[config.mk]
export PLATFORM = ihp-sg13g2
export DESIGN_NAME = crc_engine_flat
export DESIGN_NICKNAME = d
export VERILOG_FILES = /design/src/rtl/crc_engine_if.sv /design/src/rtl/crc_engine.sv /design/src/flat_wrapper.sv
export SDC_FILE = /design/constraint.sdc
export NUM_CORES = 1
export LEC_CHECK = 0
export BUFFER_PORTS_ARGS = -buffer_cell sg13g2_buf_4
export CORE_MARGIN = 18
export CORE_UTILIZATION = 50
export DETAILED_ROUTE_END_ITERATION = 6
export MAX_ROUTING_LAYER = Metal4
export PLACE_DENSITY = 0.8
export REMOVE_ABC_BUFFERS = 1
export SLEW_MARGIN = 20
export SYNTH_ARGS = -nofsm -noshare
export SYNTH_HDL_FRONTEND = slang
export SYNTH_SLANG_ARGS = --single-unit
[constraint.sdc]
create_clock -name clk -period 2.54 [get_ports clk]
set_clock_uncertainty 0.05 [all_clocks]
set_input_delay 0.508 -clock clk [delete_from_list [all_inputs] [get_ports clk]]
set_output_delay 0.508 -clock clk [all_outputs]
set_load 0.01 [all_outputs]
[src/rtl/crc_engine_if.sv]
// Handshake bundle for crc_engine: word input stream and registered CRC result.
interface crc_engine_if #(
  parameter int unsigned DATA_W = 8,
  parameter int unsigned CRC_W  = 8
);
  logic              in_valid;
  logic              in_ready;
  logic [DATA_W-1:0] in_data;
  logic              in_first;
  logic              in_last;
  logic              out_valid;
  logic              out_ready;
  logic [CRC_W-1:0]  crc_out;
  logic              crc_ok;

  modport master (
    output in_valid, in_data, in_first, in_last, out_ready,
    input  in_ready, out_valid, crc_out, crc_ok
  );

  modport slave (
    input  in_valid, in_data, in_first, in_last, out_ready,
    output in_ready, out_valid, crc_out, crc_ok
  );
endinterface

[src/rtl/crc_engine.sv]
// Streaming CRC generator/checker: BPC bits per clock, MSB-first from the word buffer,
// framed words in over valid/ready, final CRC and residue check out over valid/ready.
module crc_engine #(
  parameter int unsigned      CRC_W       = 8,
  parameter logic [CRC_W-1:0] POLY        = 'h07,
  parameter logic [CRC_W-1:0] INIT        = 'h00,
  parameter logic [CRC_W-1:0] XOR_OUT     = 'h00,
  parameter bit               REFLECT_IN  = 1'b0,
  parameter bit               REFLECT_OUT = 1'b0,
  parameter logic [CRC_W-1:0] RESIDUE     = 'h00,
  parameter int unsigned      DATA_W      = 8,
  parameter int unsigned      BPC         = 8
) (
  input logic         clk,
  input logic         reset_n,
  crc_engine_if.slave bus
);

  if (CRC_W < 3 || CRC_W > 32) begin : g_bad_crc_w
    $error("crc_engine: CRC_W must be in 3..32");
  end
  if (BPC < 1 || BPC > DATA_W) begin : g_bad_bpc_range
    $error("crc_engine: BPC must be in 1..DATA_W");
  end else if (DATA_W % BPC != 0) begin : g_bad_bpc_div
    $error("crc_engine: DATA_W must be a multiple of BPC");
  end

  localparam int unsigned STEPS = DATA_W / BPC;
  localparam int unsigned CNT_W = $clog2(STEPS + 1);

  typedef enum logic [1:0] {
    S_IDLE,
    S_SHIFT,
    S_DONE
  } state_t;

  state_t            state_q;
  logic [CRC_W-1:0]  crc_q;
  logic [DATA_W-1:0] buf_q;
  logic [CNT_W-1:0]  cnt_q;
  logic              last_q;
  logic              out_valid_q;
  logic [CRC_W-1:0]  crc_out_q;
  logic              crc_ok_q;

  logic [CRC_W-1:0]  crc_d;
  logic [CRC_W-1:0]  crc_out_d;
  logic [DATA_W-1:0] word_d;

  function automatic logic [CRC_W-1:0] crc_step(input logic [CRC_W-1:0] c_in,
                                                input logic [BPC-1:0]   bits);
    logic [CRC_W-1:0] c;
    logic             fb;
    c = c_in;
    for (int unsigned i = 0; i < BPC; i++) begin
      fb = c[CRC_W-1] ^ bits[BPC-1-i];
      c  = {c[CRC_W-2:0], 1'b0} ^ (fb ? POLY : '0);
    end
    return c;
  endfunction

  function automatic logic [DATA_W-1:0] rev_data(input logic [DATA_W-1:0] v);
    logic [DATA_W-1:0] r;
    for (int unsigned i = 0; i < DATA_W; i++) r[i] = v[DATA_W-1-i];
    return r;
  endfunction

  function automatic logic [CRC_W-1:0] rev_crc(input logic [CRC_W-1:0] v);
    logic [CRC_W-1:0] r;
    for (int unsigned i = 0; i < CRC_W; i++) r[i] = v[CRC_W-1-i];
    return r;
  endfunction

  always_comb begin
    crc_d     = crc_step(crc_q, buf_q[DATA_W-1 -: BPC]);
    crc_out_d = (REFLECT_OUT ? rev_crc(crc_d) : crc_d) ^ XOR_OUT;
    word_d    = REFLECT_IN ? rev_data(bus.in_data) : bus.in_data;
  end

  // Result registers are loaded from the final step's combinational value so they
  // are valid in the same cycle the FSM enters DONE.
  always_ff @(posedge clk or negedge reset_n) begin
    if (!reset_n) begin
      state_q     <= S_IDLE;
      crc_q       <= INIT;
      buf_q       <= '0;
      cnt_q       <= '0;
      last_q      <= 1'b0;
      out_valid_q <= 1'b0;
      crc_out_q   <= '0;
      crc_ok_q    <= 1'b0;
    end else begin
      unique case (state_q)
        S_IDLE: begin
          if (bus.in_valid) begin
            buf_q   <= word_d;
            last_q  <= bus.in_last;
            cnt_q   <= CNT_W'(STEPS);
            state_q <= S_SHIFT;
            if (bus.in_first) crc_q <= INIT;
          end
        end
        S_SHIFT: begin
          crc_q <= crc_d;
          buf_q <= buf_q << BPC;
          cnt_q <= cnt_q - 1'b1;
          if (cnt_q == CNT_W'(1)) begin
            if (last_q) begin
              state_q     <= S_DONE;
              out_valid_q <= 1'b1;
              crc_out_q   <= crc_out_d;
              crc_ok_q    <= (crc_d == RESIDUE);
            end else begin
              state_q <= S_IDLE;
            end
          end
        end
        S_DONE: begin
          if (bus.out_ready) begin
            out_valid_q <= 1'b0;
            crc_q       <= INIT;
            state_q     <= S_IDLE;
          end
        end
        default: state_q <= S_IDLE;
      endcase
    end
  end

  assign bus.in_ready  = (state_q == S_IDLE);
  assign bus.out_valid = out_valid_q;
  assign bus.crc_out   = crc_out_q;
  assign bus.crc_ok    = crc_ok_q;

endmodule

[src/flat_wrapper.sv]
// flat-port wrapper written by rule: the top's interface ports become plain ports
module crc_engine_flat 
#(
  parameter int unsigned      CRC_W       = 8,
  parameter logic [CRC_W-1:0] POLY        = 'h07,
  parameter logic [CRC_W-1:0] INIT        = 'h00,
  parameter logic [CRC_W-1:0] XOR_OUT     = 'h00,
  parameter bit               REFLECT_IN  = 1'b0,
  parameter bit               REFLECT_OUT = 1'b0,
  parameter logic [CRC_W-1:0] RESIDUE     = 'h00,
  parameter int unsigned      DATA_W      = 8,
  parameter int unsigned      BPC         = 8
)
  (clk, reset_n, bus_in_valid, bus_in_data, bus_in_first, bus_in_last, bus_out_ready, bus_in_ready, bus_out_valid, bus_crc_out, bus_crc_ok);
  crc_engine_if #(.DATA_W(DATA_W), .CRC_W(CRC_W)) bus_i ();
  input logic clk;
  input logic reset_n;
  input wire logic [$bits(bus_i.in_valid)-1:0] bus_in_valid;
  input wire logic [$bits(bus_i.in_data)-1:0] bus_in_data;
  input wire logic [$bits(bus_i.in_first)-1:0] bus_in_first;
  input wire logic [$bits(bus_i.in_last)-1:0] bus_in_last;
  input wire logic [$bits(bus_i.out_ready)-1:0] bus_out_ready;
  output wire logic [$bits(bus_i.in_ready)-1:0] bus_in_ready;
  output wire logic [$bits(bus_i.out_valid)-1:0] bus_out_valid;
  output wire logic [$bits(bus_i.crc_out)-1:0] bus_crc_out;
  output wire logic [$bits(bus_i.crc_ok)-1:0] bus_crc_ok;
  assign bus_i.in_valid = bus_in_valid;
  assign bus_i.in_data = bus_in_data;
  assign bus_i.in_first = bus_in_first;
  assign bus_i.in_last = bus_in_last;
  assign bus_i.out_ready = bus_out_ready;
  assign bus_in_ready = bus_i.in_ready;
  assign bus_out_valid = bus_i.out_valid;
  assign bus_crc_out = bus_i.crc_out;
  assign bus_crc_ok = bus_i.crc_ok;
  crc_engine #(.CRC_W(CRC_W), .POLY(POLY), .INIT(INIT), .XOR_OUT(XOR_OUT), .REFLECT_IN(REFLECT_IN), .REFLECT_OUT(REFLECT_OUT), .RESIDUE(RESIDUE), .DATA_W(DATA_W), .BPC(BPC)) u_core (.clk(clk), .reset_n(reset_n), .bus(bus_i));
endmodule
==> impl_metrics.prom, run 1 <==
# TYPE chip_impl_metric gauge
chip_impl_info{name="outcome",value="complete, no violations"} 1
chip_impl_metric{name="detailedRoute.firstPassIterationCount",unit=""} 4
chip_impl_info{name="timing.hold.worst_endpoint",value="u_core.bus.crc_out[6]"} 1
chip_impl_info{name="layout_commonest_cell",value="sg13g2_buf_4"} 1
chip_impl_metric{name="max_fanout_violation_count",unit=""} 0
chip_impl_metric{name="chipWidth",unit="um"} 110.0
chip_impl_metric{name="clock_tree.buffer_depth",unit=""} 2
chip_impl_metric{name="timing.critical_path.fanout_max",unit=""} 4
chip_impl_metric{name="synth_cells",unit=""} 150
chip_impl_metric{name="avgRoutedWirePerCell",unit="um"} 25.22
chip_impl_metric{name="diodes",unit=""} 0
chip_impl_info{name="critical_path_class",value="reg -> reg"} 1
chip_impl_metric{name="timing.critical_path.arrival",unit="ns"} 1.40
chip_impl_metric{name="drt.antenna.violating_nets",unit=""} 0
chip_impl_metric{name="cap_viol_max_count",unit=""} 0
chip_impl_metric{name="finalSetupTns",unit="ns"} 0
chip_impl_metric{name="place.port_buffers",unit=""} 24
chip_impl_metric{name="wire_length_of_the_first_global_routing_pass",unit="um"} 7905
chip_impl_metric{name="finalCriticalPeriod",unit="ns"} 1.347
chip_impl_metric{name="final.period_utilization",unit=""} 0.5303
chip_impl_metric{name="post-route-drc-count",unit=""} 0
chip_impl_metric{name="worstSkewPairLatency",unit="ns"} 0.22
chip_impl_metric{name="syn_to_final_growth",unit="%"} 18.98
chip_impl_metric{name="synthDominantCellAreaShare",unit=""} 0.5376
chip_impl_metric{name="timing_worst_slew_pin_value",unit="ns"} 0.3517
chip_impl_metric{name="critPathRequiredTime",unit="ns"} 2.60
chip_impl_info{name="hp-class",value="reg -> reg"} 1
chip_impl_metric{name="layout-drive-gt1-share",unit=""} 0.1799
chip_impl_metric{name="numClockSinks",unit=""} 30
chip_impl_metric{name="antenna_found_initial",unit=""} 0
chip_impl_metric{name="fp-row-count",unit=""} 19
chip_impl_info{name="synthTopCellsByArea",value="sg13g2_dfrbpq_1, sg13g2_xnor2_1, sg13g2_o21ai_1"} 1
chip_impl_metric{name="postSynthAreaPerCell",unit="sq um"} 18.23
chip_impl_metric{name="initial_core_utilization",unit=""} 0.5184
chip_impl_info{name="tritoncts_clock_tree",value="built"} 1
chip_impl_metric{name="max_clock_freq",unit="MHz"} 742.4
chip_impl_metric{name="detailedPlacementHpwl",unit="um"} 3668
chip_impl_metric{name="report.final.setup_viol",unit=""} 0
chip_impl_metric{name="detail_route.iter0.violations",unit=""} 66
chip_impl_metric{name="via_per_inst",unit=""} 6.291
chip_impl_metric{name="cts_buffers",unit=""} 9
chip_impl_metric{name="cts-htree-levels",unit=""} 3
chip_impl_metric{name="yosysSeqAreaShare",unit=""} 0.5376
chip_impl_metric{name="number_of_global_route_vias_before_repair",unit=""} 1259
chip_impl_metric{name="layout.nets",unit=""} 203
chip_impl_info{name="most-common-layout-cells",value="sg13g2_buf_4, sg13g2_dfrbpq_1, sg13g2_xnor2_1"} 1
chip_impl_metric{name="finalMaxSlewViolations",unit=""} 0
chip_impl_metric{name="cts_post_setup_buffers_inserted",unit=""} 0
chip_impl_metric{name="grt_max_degree",unit=""} 9
chip_impl_metric{name="slew_headroom",unit=""} 0.8597
chip_impl_metric{name="yosysWarningCount",unit=""} 1
chip_impl_metric{name="worst_case_setup_slack_after_placement",unit="ns"} 1.203
chip_impl_info{name="critical_path.endpoint_type",value="flip-flop"} 1
chip_impl_metric{name="postSynthRegisterBits",unit=""} 30
chip_impl_metric{name="die_height",unit="um"} 110.0
chip_impl_metric{name="tap-cell-count",unit=""} 0
chip_impl_metric{name="clk_transition_reported_paths",unit="ns"} 0.04
chip_impl_metric{name="synthesis.area",unit="sq um"} 2734
chip_impl_metric{name="die_area",unit="sq um"} 12090
chip_impl_metric{name="worstHoldPathCells",unit=""} 2
chip_impl_info{name="worst_hold_startpoint",value="u_core.bus.crc_out[6]"} 1
chip_impl_metric{name="detailroute.wirelength.metal3",unit="um"} 2281
chip_impl_metric{name="gp_routability_congestion",unit=""} 0.6220
chip_impl_metric{name="core_utilization_of_the_finished_layout",unit=""} 0.6168
chip_impl_info{name="worst_r2r_startpoint",value="u_core.crc_q[2]"} 1
chip_impl_info{name="route.top_layer_used",value="Metal4"} 1
chip_impl_metric{name="rr_worst_depth",unit=""} 5
chip_impl_info{name="grt_setup_unrepaired",value="no"} 1
chip_impl_metric{name="track_usage",unit=""} 0.08560
chip_impl_info{name="critical_path.reg2reg.endpoint",value="u_core.crc_q[4]"} 1
chip_impl_metric{name="globalRoute.totalOverflow",unit=""} 0
chip_impl_info{name="synth_area_leader_cell",value="sg13g2_dfrbpq_1"} 1
chip_impl_metric{name="filler_cells",unit=""} 286
chip_impl_metric{name="reg2reg_slack",unit="ns"} 1.19
chip_impl_metric{name="design.portCount",unit=""} 25
chip_impl_metric{name="wl_metal4",unit="um"} 59
chip_impl_metric{name="hold_violations",unit=""} 0
chip_impl_metric{name="post_cts_resized",unit=""} 0
chip_impl_metric{name="core-area",unit="sq um"} 5274
chip_impl_metric{name="yosysUniqueCellTypes",unit=""} 19
chip_impl_metric{name="worst_slack",unit="ns"} 1.193
chip_impl_info{name="cts.root.buffer_cell",value="sg13g2_buf_4"} 1
chip_impl_metric{name="wl_metal2",unit="um"} 2425
chip_impl_info{name="critPathLaunchType",value="flip-flop"} 1
chip_impl_metric{name="holdBufCountCts",unit=""} 0
chip_impl_metric{name="postRouteWirelength",unit="um"} 4766
chip_impl_metric{name="num_vias",unit=""} 1189
==> cell type report <==
class	instances	area (sq um)	area share
Inverter	7	38.10	0.01171
Clock buffer	9	130.6	0.04016
Clock inverter	2	10.89	0.003346
Multi-Input combinational cell	109	1198	0.3681
Timing Repair Buffer	32	406.4	0.1249
Sequential cell	30	1470	0.4518
==> Yosys cell counts <==
cell	number
sg13g2_nand2_1	15
sg13g2_a21oi_1	1
sg13g2_buf_1	4
sg13g2_nor2b_2	1
sg13g2_nor2_1	3
sg13g2_nand2b_1	6
sg13g2_nand4_1	2
sg13g2_dfrbpq_1	30
sg13g2_inv_1	7
sg13g2_mux2_1	4
sg13g2_o21ai_1	20
sg13g2_a22oi_1	9
sg13g2_a21o_1	1
sg13g2_xnor2_1	23
sg13g2_and2_1	5
sg13g2_nand3_1	4
sg13g2_nand3b_1	4
sg13g2_nor3_1	4
sg13g2_xor2_1	7
==> sequential cells by signal, summed over array words and instances (netlist names) <==
name and flops:
u_core.cnt_q 1, u_core.last_q 1, u_core.bus.crc_ok 1, u_core.bus.out_valid 1, u_core.crc_q 8, u_core.buf_q 8
u_core.state_q 2, u_core.bus.crc_out 8
==> critical path, cell delays in order (launching register included) <==
cell and delay, ns:
sg13g2_dfrbpq_1 0.21, sg13g2_xnor2_1 0.27, sg13g2_xor2_1 0.27, sg13g2_xor2_1 0.20, sg13g2_o21ai_1 0.10, sg13g2_mux2_1 0.13
==> metal layers <==
layer   global-route usage  vias to the layer above
Metal2              0.1537                      554
Metal3             0.09763                       24
Metal4            0.001204                        0
Metal1                   -                      611
Metal5                   -                        -
==> cell families (layout without fill, tap and decap cells) <==
logic type / count (synthesis) / after routing / synth area share
and+or+nand+nor: 44 / 44 / 0.1420
buffers and inverters: 11 / 50 / 0.02456
AOI/OAI and AO/OA: 31 / 31 / 0.1100
DFF: 30 / 30 / 0.5376
xor gates and xnor gates: 30 / 30 / 0.1593
muxes: 4 / 4 / 0.02655
==> stage by stage <==
step | cells | cell area (sq um) | hold WS [ns]
finish | 189 | 3253 | 0.2347
detailed placement | 178 | 3112 | 0.2283
global placement | 178 | 3112 | 0.2240
floorplan | 146 | 2705 | 0.2220
CTS | 189 | 3253 | 0.2401
global route | 189 | 3253 | 0.2603
==> how the worst max path moves through the flow <==
stage	from	end	slack, ns	cells after the start
2_1_floorplan	u_core.state_q[0]	u_core.bus.crc_ok	1.21	4
3_3_place_gp	bus_in_valid	u_core.crc_q[2]	1.21	5
3_5_place_dp	bus_in_valid	u_core.crc_q[2]	1.20	5
4_1_cts	u_core.buf_q[2]	u_core.crc_q[4]	1.20	5
5_1_grt	u_core.crc_q[2]	u_core.crc_q[4]	1.10	5
6_report	u_core.crc_q[2]	u_core.crc_q[4]	1.19	5
Power of run 1 is not shown: default switching activity piles up to over one toggle a cycle in this logic, so the estimate is an artifact.
==> run 2: changes to the inputs <==
Settings changed: ABC_AREA from default to 1, PLACE_DENSITY 0.8 to 0.84.
Clock period 2.54 ns to 1.2 ns, I/O delays scaled along.
==> run 2 against run 1 <==
Wire length is 6.9% lower. Global-route usage is 0.35 points lower. Design area is 2.5% lower. Highest routed layer unchanged. Register-to-register slack worse by 1.2 ns. Final cell count is 6.3% higher. Non-clock buffer count is 4 higher. Via count is 6.8% lower. Synthesized cell count is 4.0% higher.
==> impl_metrics.prom, run 2 <==
# TYPE chip_impl_metric gauge
chip_impl_info{name="crit_top_cell",value="sg13g2_nand2_2"} 1
chip_impl_info{name="critical_path.endpoint_type",value="flip-flop"} 1
chip_impl_metric{name="postSynthAreaPerCell",unit="sq um"} 16.66
chip_impl_info{name="tritoncts_clock_tree",value="built"} 1
chip_impl_metric{name="postSynthRegisterBits",unit=""} 30
chip_impl_info{name="path_cells",value="xor2_1 -> nand2_2 -> nand2_2 -> xnor2_1 -> inv_1 -> nor3_1 -> nand2_1 -> o21ai_1"} 1
chip_impl_info{name="synth_area_leader_cell",value="sg13g2_dfrbpq_1"} 1
chip_impl_metric{name="max_fanout_violation_count",unit=""} 0
chip_impl_metric{name="detailed_place.area",unit="sq um"} 3003
chip_impl_info{name="outcome",value="complete, no violations"} 1
chip_impl_metric{name="avgRoutedWirePerCell",unit="um"} 22.08
chip_impl_metric{name="cts-htree-levels",unit=""} 3
chip_impl_info{name="most-common-layout-cells",value="sg13g2_buf_4, sg13g2_nand2_1, sg13g2_dfrbpq_1"} 1
chip_impl_metric{name="drt.antenna.violating_nets",unit=""} 0
chip_impl_info{name="synth.top_cells.by_count",value="sg13g2_nand2_1, sg13g2_dfrbpq_1, sg13g2_inv_1, sg13g2_o21ai_1, sg13g2_xnor2_1"} 1
chip_impl_metric{name="core-area",unit="sq um"} 4866
chip_impl_metric{name="crit_path_max_incr_delay",unit="ns"} 0.22
chip_impl_metric{name="critPathRequiredTime",unit="ns"} 1.24
chip_impl_metric{name="cap_viol_max_count",unit=""} 0
chip_impl_info{name="cts.root.buffer_cell",value="sg13g2_buf_4"} 1
chip_impl_metric{name="diodes",unit=""} 0
chip_impl_metric{name="finalMaxSlewViolations",unit=""} 0
chip_impl_metric{name="synthesis.area",unit="sq um"} 2598
chip_impl_metric{name="synthDominantCellAreaShare",unit=""} 0.5656
chip_impl_metric{name="core_utilization_of_the_finished_layout",unit=""} 0.6518
chip_impl_metric{name="track_usage",unit=""} 0.08213
chip_impl_info{name="layout_commonest_cell",value="sg13g2_buf_4"} 1
chip_impl_metric{name="final_design_area_no_fill",unit="sq um"} 3172
chip_impl_metric{name="design.portCount",unit=""} 25
chip_impl_metric{name="fp-row-count",unit=""} 18
chip_impl_metric{name="via_per_inst",unit=""} 5.512
chip_impl_metric{name="die_area",unit="sq um"} 11680
chip_impl_info{name="synthTopCellsByArea",value="sg13g2_dfrbpq_1, sg13g2_nand2_1, sg13g2_o21ai_1"} 1
chip_impl_info{name="worst_hold_startpoint",value="bus_out_ready"} 1
chip_impl_metric{name="antenna_found_initial",unit=""} 0
chip_impl_metric{name="synth_cells",unit=""} 156
chip_impl_info{name="post-synth-top-count-cell",value="sg13g2_nand2_1"} 1
chip_impl_metric{name="reg2reg_slack",unit="ns"} 0.04
chip_impl_metric{name="post-route-drc-count",unit=""} 0
chip_impl_info{name="critical_path_class",value="reg -> reg"} 1
chip_impl_info{name="hp-class",value="in -> reg"} 1
chip_impl_metric{name="cts_buffers",unit=""} 9
chip_impl_metric{name="chipWidth",unit="um"} 108.1
chip_impl_metric{name="globalRoute.totalOverflow",unit=""} 0
chip_impl_metric{name="max_clock_freq",unit="MHz"} 859.2
chip_impl_metric{name="tap-cell-count",unit=""} 0
chip_impl_info{name="timing.hold.worst_endpoint",value="u_core.state_q[1]"} 1
chip_impl_metric{name="clk_transition_reported_paths",unit="ns"} 0.04
chip_impl_info{name="timing.critical_path.slowest_stage_cell",value="sg13g2_dfrbpq_1"} 1
chip_impl_metric{name="worstHoldPathCells",unit=""} 2
chip_impl_metric{name="syn_to_final_growth",unit="%"} 22.07
chip_impl_metric{name="layout.nets",unit=""} 215
chip_impl_metric{name="final.period_utilization",unit=""} 0.9699
chip_impl_metric{name="gp_routability_congestion",unit=""} 0.6291
chip_impl_info{name="critPathLaunchType",value="flip-flop"} 1
chip_impl_metric{name="numClockSinks",unit=""} 30
chip_impl_metric{name="worstSkewPairLatency",unit="ns"} 0.22
chip_impl_metric{name="number_of_global_route_vias_before_repair",unit=""} 1207
chip_impl_metric{name="slew_headroom",unit=""} 0.9095
chip_impl_metric{name="yosysWarningCount",unit=""} 1
chip_impl_metric{name="filler_cells",unit=""} 239
chip_impl_metric{name="finalCriticalPeriod",unit="ns"} 1.164
chip_impl_info{name="worst_r2r_startpoint",value="u_core.crc_q[6]"} 1
chip_impl_metric{name="report.final.setup_viol",unit=""} 0
chip_impl_metric{name="yosysUniqueCellTypes",unit=""} 20
chip_impl_metric{name="detailedRoute.firstPassIterationCount",unit=""} 4
chip_impl_metric{name="clock_tree.buffer_depth",unit=""} 2
chip_impl_info{name="postSynth.topFlopCell",value="sg13g2_dfrbpq_1"} 1
chip_impl_metric{name="holdBufCountCts",unit=""} 0
chip_impl_metric{name="yosysSeqAreaShare",unit=""} 0.5656
chip_impl_metric{name="initial_core_utilization",unit=""} 0.5339
chip_impl_metric{name="layout-drive-gt1-share",unit=""} 0.2189
chip_impl_metric{name="detailedPlacementHpwl",unit="um"} 3462
chip_impl_metric{name="die_height",unit="um"} 108.1
chip_impl_metric{name="postRouteWirelength",unit="um"} 4438
chip_impl_info{name="critical_path.startpoint",value="u_core.crc_q[6]"} 1
chip_impl_metric{name="timing_worst_slew_pin_value",unit="ns"} 0.2269
chip_impl_metric{name="num_vias",unit=""} 1108
chip_impl_metric{name="wire_length_of_the_first_global_routing_pass",unit="um"} 7372
chip_impl_metric{name="timing.critical_path.arrival",unit="ns"} 1.20
chip_impl_metric{name="hold_violations",unit=""} 0
chip_impl_metric{name="place.port_buffers",unit=""} 24
chip_impl_info{name="grt_setup_unrepaired",value="yes"} 1
chip_impl_info{name="critical_path.reg2reg.endpoint",value="u_core.bus.crc_ok"} 1
chip_impl_metric{name="timing.critical_path.fanout_max",unit=""} 3
chip_impl_metric{name="grt_max_degree",unit=""} 9
chip_impl_metric{name="rr_worst_depth",unit=""} 8
chip_impl_metric{name="detail_route.iter0.violations",unit=""} 60
run 2: cell types whose count changed in the layout (fill, tap and decap cells not counted), sizes merged, moves of 3 or more:
cell,change
a22oi,-9
o21ai,+3
xnor2,-12
inv,+20
nor3,-3
nand2,+22
and2,-5
nand3b,-4
buf,+4
nand2b,-5
run 2: repair_timing:
action                                  in CTS  in global routing
setup buffers                                0                  2
endpoints found under the setup margin       0                  5
resized for setup                            0                  4
run 2: cell type report:
| cell class | count | area [sq um] | area share |
|---|---|---|---|
| Inverter | 27 | 150.6 | 0.04748 |
| Timing Repair Buffer | 36 | 435.5 | 0.1373 |
| Multi-Input combinational cell | 97 | 974.3 | 0.3072 |
| Sequential cell | 30 | 1470 | 0.4634 |
| Clock inverter | 2 | 10.89 | 0.003432 |
| Clock buffer | 9 | 130.6 | 0.04119 |
run 2: kinds of logic (layout without fill, tap and decap cells):
logic type	after synthesis	in the layout	share of synthesized area
AO/OA/AOI/OAI	27	27	0.09707
XOR/XNOR	18	18	0.1006
buffers and inverters	29	74	0.06355
flip-flops	30	30	0.5656
multiplexers	3	3	0.02095
AND/OR/NAND/NOR	49	49	0.1522
run 2: worst max-delay path by stage:
stage,cells after the start,slack [ns],end
finish,8,0.04,u_core.bus.crc_ok
global route,8,-0.05,u_core.crc_q[2]
CTS,8,0.005,u_core.bus.crc_ok
detailed placement,8,0.01,u_core.bus.crc_ok
global placement,9,0.08,u_core.bus.crc_ok
floorplan,5,0.1,u_core.bus.crc_out[5]
run 2: worst max-delay path: cells and delay by family, from the launching register on:
kind,cells,cell delay [ns]
DFF,1,0.22
buffers and inverters,1,0.06
and+or+nand+nor,4,0.34
xor gates and xnor gates,2,0.32
AOI/OAI and AO/OA,1,0.05
run 2: stage by stage:
step | TNS [ns] | setup slack (ns) | hold slack (ns) | std cells
3_3_place_gp | 0 | 0.07937 | 0.2319 | 188
2_1_floorplan | 0 | 0.09945 | 0.2260 | 154
5_1_grt | -0.1313 | -0.05132 | 0.09946 | 201
6_report | 0 | 0.03611 | 0.1245 | 201
3_5_place_dp | 0 | 0.01328 | 0.2342 | 188
4_1_cts | 0 | 0.005174 | 0.1180 | 199
run 2: per-layer routing:
| layer | vias up | GRT usage | routed length, um |
|---|---|---|---|
| Metal3 | 24 | 0.09132 | 1965 |
| Metal2 | 484 | 0.1494 | 2295 |
| Metal1 | 600 | - | - |
| Metal4 | 0 | 0.002429 | 176 |
| Metal5 | - | - | 0 |
Power of run 2 is left out for the same reason.
==> run 3: changes to the inputs <==
Settings changed: CORE_UTILIZATION 50 to 38, CTS_CLUSTER_DIAMETER from default to 60, PLACE_DENSITY 0.84 to 0.68.
==> run 3 against run 2 <==
Die area rose by 21%. Utilization shrank 16 points. Critical path depth grew 1. Critical path type unchanged. Setup slack gained 0.070 ns.
==> impl_metrics.prom, run 3 (synthesis results as in run 2) <==
# TYPE chip_impl_metric gauge
chip_impl_info{name="outcome",value="complete, no violations"} 1
chip_impl_metric{name="worstSkewPairLatency",unit="ns"} 0.22
chip_impl_metric{name="clock_tree.buffer_depth",unit=""} 2
chip_impl_metric{name="globalRoute.totalOverflow",unit=""} 0
chip_impl_metric{name="place.port_buffers",unit=""} 24
chip_impl_metric{name="critPathRequiredTime",unit="ns"} 1.25
chip_impl_info{name="most-common-layout-cells",value="sg13g2_buf_4, sg13g2_inv_1, sg13g2_nand2_1, sg13g2_dfrbpq_1, sg13g2_o21ai_1"} 1
chip_impl_metric{name="cts-htree-levels",unit=""} 3
chip_impl_metric{name="avgRoutedWirePerCell",unit="um"} 22.00
chip_impl_metric{name="post-route-drc-count",unit=""} 0
chip_impl_info{name="tritoncts_clock_tree",value="built"} 1
chip_impl_metric{name="clk_transition_reported_paths",unit="ns"} 0.04
chip_impl_metric{name="detailedRoute.firstPassIterationCount",unit=""} 4
chip_impl_metric{name="detailedPlacementHpwl",unit="um"} 3575
chip_impl_metric{name="wire_length_of_the_first_global_routing_pass",unit="um"} 7192
chip_impl_metric{name="finalMaxSlewViolations",unit=""} 0
chip_impl_metric{name="detail_route.iter0.violations",unit=""} 49
chip_impl_metric{name="initial_core_utilization",unit=""} 0.3988
chip_impl_metric{name="fp-row-count",unit=""} 21
chip_impl_metric{name="layout.nets",unit=""} 221
chip_impl_metric{name="wl_metal2",unit="um"} 2436
chip_impl_info{name="hp-class",value="in -> reg"} 1
chip_impl_metric{name="cts_buffers",unit=""} 9
chip_impl_info{name="layout_commonest_cell",value="sg13g2_buf_4"} 1
chip_impl_metric{name="postRouteWirelength",unit="um"} 4555
chip_impl_metric{name="finalCriticalPeriod",unit="ns"} 1.094
chip_impl_metric{name="max_fanout_violation_count",unit=""} 0
chip_impl_metric{name="report.final.setup_viol",unit=""} 0
chip_impl_info{name="cts.root.buffer_cell",value="sg13g2_buf_4"} 1
chip_impl_metric{name="slew_headroom",unit=""} 0.9147
chip_impl_metric{name="worst_slack",unit="ns"} 0.1057
chip_impl_metric{name="drt.antenna.violating_nets",unit=""} 0
chip_impl_metric{name="die_area",unit="sq um"} 14090
chip_impl_metric{name="post_layout_nonfiller_instances",unit=""} 207
chip_impl_metric{name="grt_max_degree",unit=""} 9
chip_impl_metric{name="track_usage",unit=""} 0.06682
chip_impl_metric{name="gp_routability_congestion",unit=""} 0.5983
chip_impl_metric{name="timing.critical_path.arrival",unit="ns"} 1.14
chip_impl_metric{name="wl_metal4",unit="um"} 82
chip_impl_metric{name="timing_worst_slew_pin_value",unit="ns"} 0.2140
chip_impl_metric{name="design.portCount",unit=""} 25
chip_impl_metric{name="max_clock_freq",unit="MHz"} 913.8
chip_impl_metric{name="detailroute.wirelength.metal3",unit="um"} 2037
chip_impl_metric{name="final.period_utilization",unit=""} 0.9119
chip_impl_metric{name="syn_to_final_growth",unit="%"} 24.37
chip_impl_metric{name="numClockSinks",unit=""} 30
chip_impl_info{name="critPathLaunchType",value="flip-flop"} 1
chip_impl_metric{name="post-place-cells",unit=""} 190
chip_impl_metric{name="timing.critical_path.fanout_max",unit=""} 3
chip_impl_info{name="grt_setup_unrepaired",value="yes"} 1
chip_impl_metric{name="number_of_global_route_vias_before_repair",unit=""} 1212
chip_impl_metric{name="core-area",unit="sq um"} 6516
chip_impl_metric{name="holdBufCountCts",unit=""} 0
chip_impl_metric{name="cap_viol_max_count",unit=""} 0
chip_impl_info{name="critical_path.endpoint_type",value="flip-flop"} 1
chip_impl_metric{name="hold_violations",unit=""} 0
chip_impl_metric{name="via_per_inst",unit=""} 5.560
chip_impl_metric{name="tap-cell-count",unit=""} 0
chip_impl_metric{name="chipWidth",unit="um"} 118.7
chip_impl_metric{name="num_vias",unit=""} 1151
chip_impl_info{name="critical_path_class",value="reg -> reg"} 1
chip_impl_metric{name="layout-drive-gt1-share",unit=""} 0.2415
chip_impl_metric{name="antenna_found_initial",unit=""} 0
chip_impl_metric{name="diodes",unit=""} 0
chip_impl_metric{name="die_height",unit="um"} 118.7
chip_impl_metric{name="worst_case_setup_slack_after_placement",unit="ns"} 0.04700
[run 3: changes by cell type in the layout (fill, tap and decap cells not counted)]
cell             previous run  this run
sg13g2_buf_1               12        18
sg13g2_dfrbpq_1            30        27
sg13g2_dfrbpq_2             0         3
sg13g2_nand2_1             30        27
sg13g2_nand2_2              7        10
[run 3: worst paths after layout]
kind,start,endpoint,slack (ns),depth (start not counted)
worst max-delay path,u_core.crc_q[6],u_core.bus.crc_ok,0.11,9
worst min-delay path,bus_out_ready,u_core.state_q[1],0.13,2
worst max register to register,u_core.crc_q[6],u_core.bus.crc_ok,0.11,9
worst min register to register,u_core.bus.crc_out[0],u_core.bus.crc_out[0],0.24,2
max in group asynchronous,reset_n,u_core.crc_q[2],0.65,2
min in group asynchronous,reset_n,u_core.bus.crc_out[7],0.17,1
[run 3: through the flow]
step	utilization	hold WS, ns	TNS (ns)	cell area [sq um]
2_1_floorplan	-	0.2260	0	2582
3_5_place_dp	0.4631	0.2355	0	3017
6_report	0.4960	0.1297	0	3231
3_3_place_gp	0.4631	0.2306	0	3017
5_1_grt	0.4960	0.1072	-0.01569	3231
4_1_cts	0.4848	0.1240	0	3159
[run 3: layout make-up]
class,count,area [sq um]
multi-input cells,97,985.2
clock buffers,9,130.6
fillers,388,3284
inverters,27,150.6
repair buffers,42,479.0
clock inverters,2,10.89
flip-flops and latches,30,1475
[run 3: what timing repair did]
action                                  4_1_cts  5_1_grt
endpoints found under the hold margin         0        0
resized for setup                             0       10
endpoints found under the setup margin        0        5
setup buffers                                 0        6
[run 3: worst max-delay path, stage by stage (launching register included)]
cell	delay, ns
sg13g2_dfrbpq_1	0.21
sg13g2_xor2_1	0.16
sg13g2_nand2_2	0.08
sg13g2_nand3_1	0.08
sg13g2_nand2_2	0.08
sg13g2_inv_1	0.07
sg13g2_nand2_1	0.06
sg13g2_nor3_1	0.09
sg13g2_nand2_1	0.07
sg13g2_o21ai_1	0.04
[run 3: per-layer routing]
layer,track usage,share of wire,vias up
Metal1,-,-,611
Metal2,0.1221,0.53,526
Metal3,0.07423,0.45,14
Metal4,0.001691,0.018,0
Metal5,-,0,-
Power of run 3 is left out for the same reason.
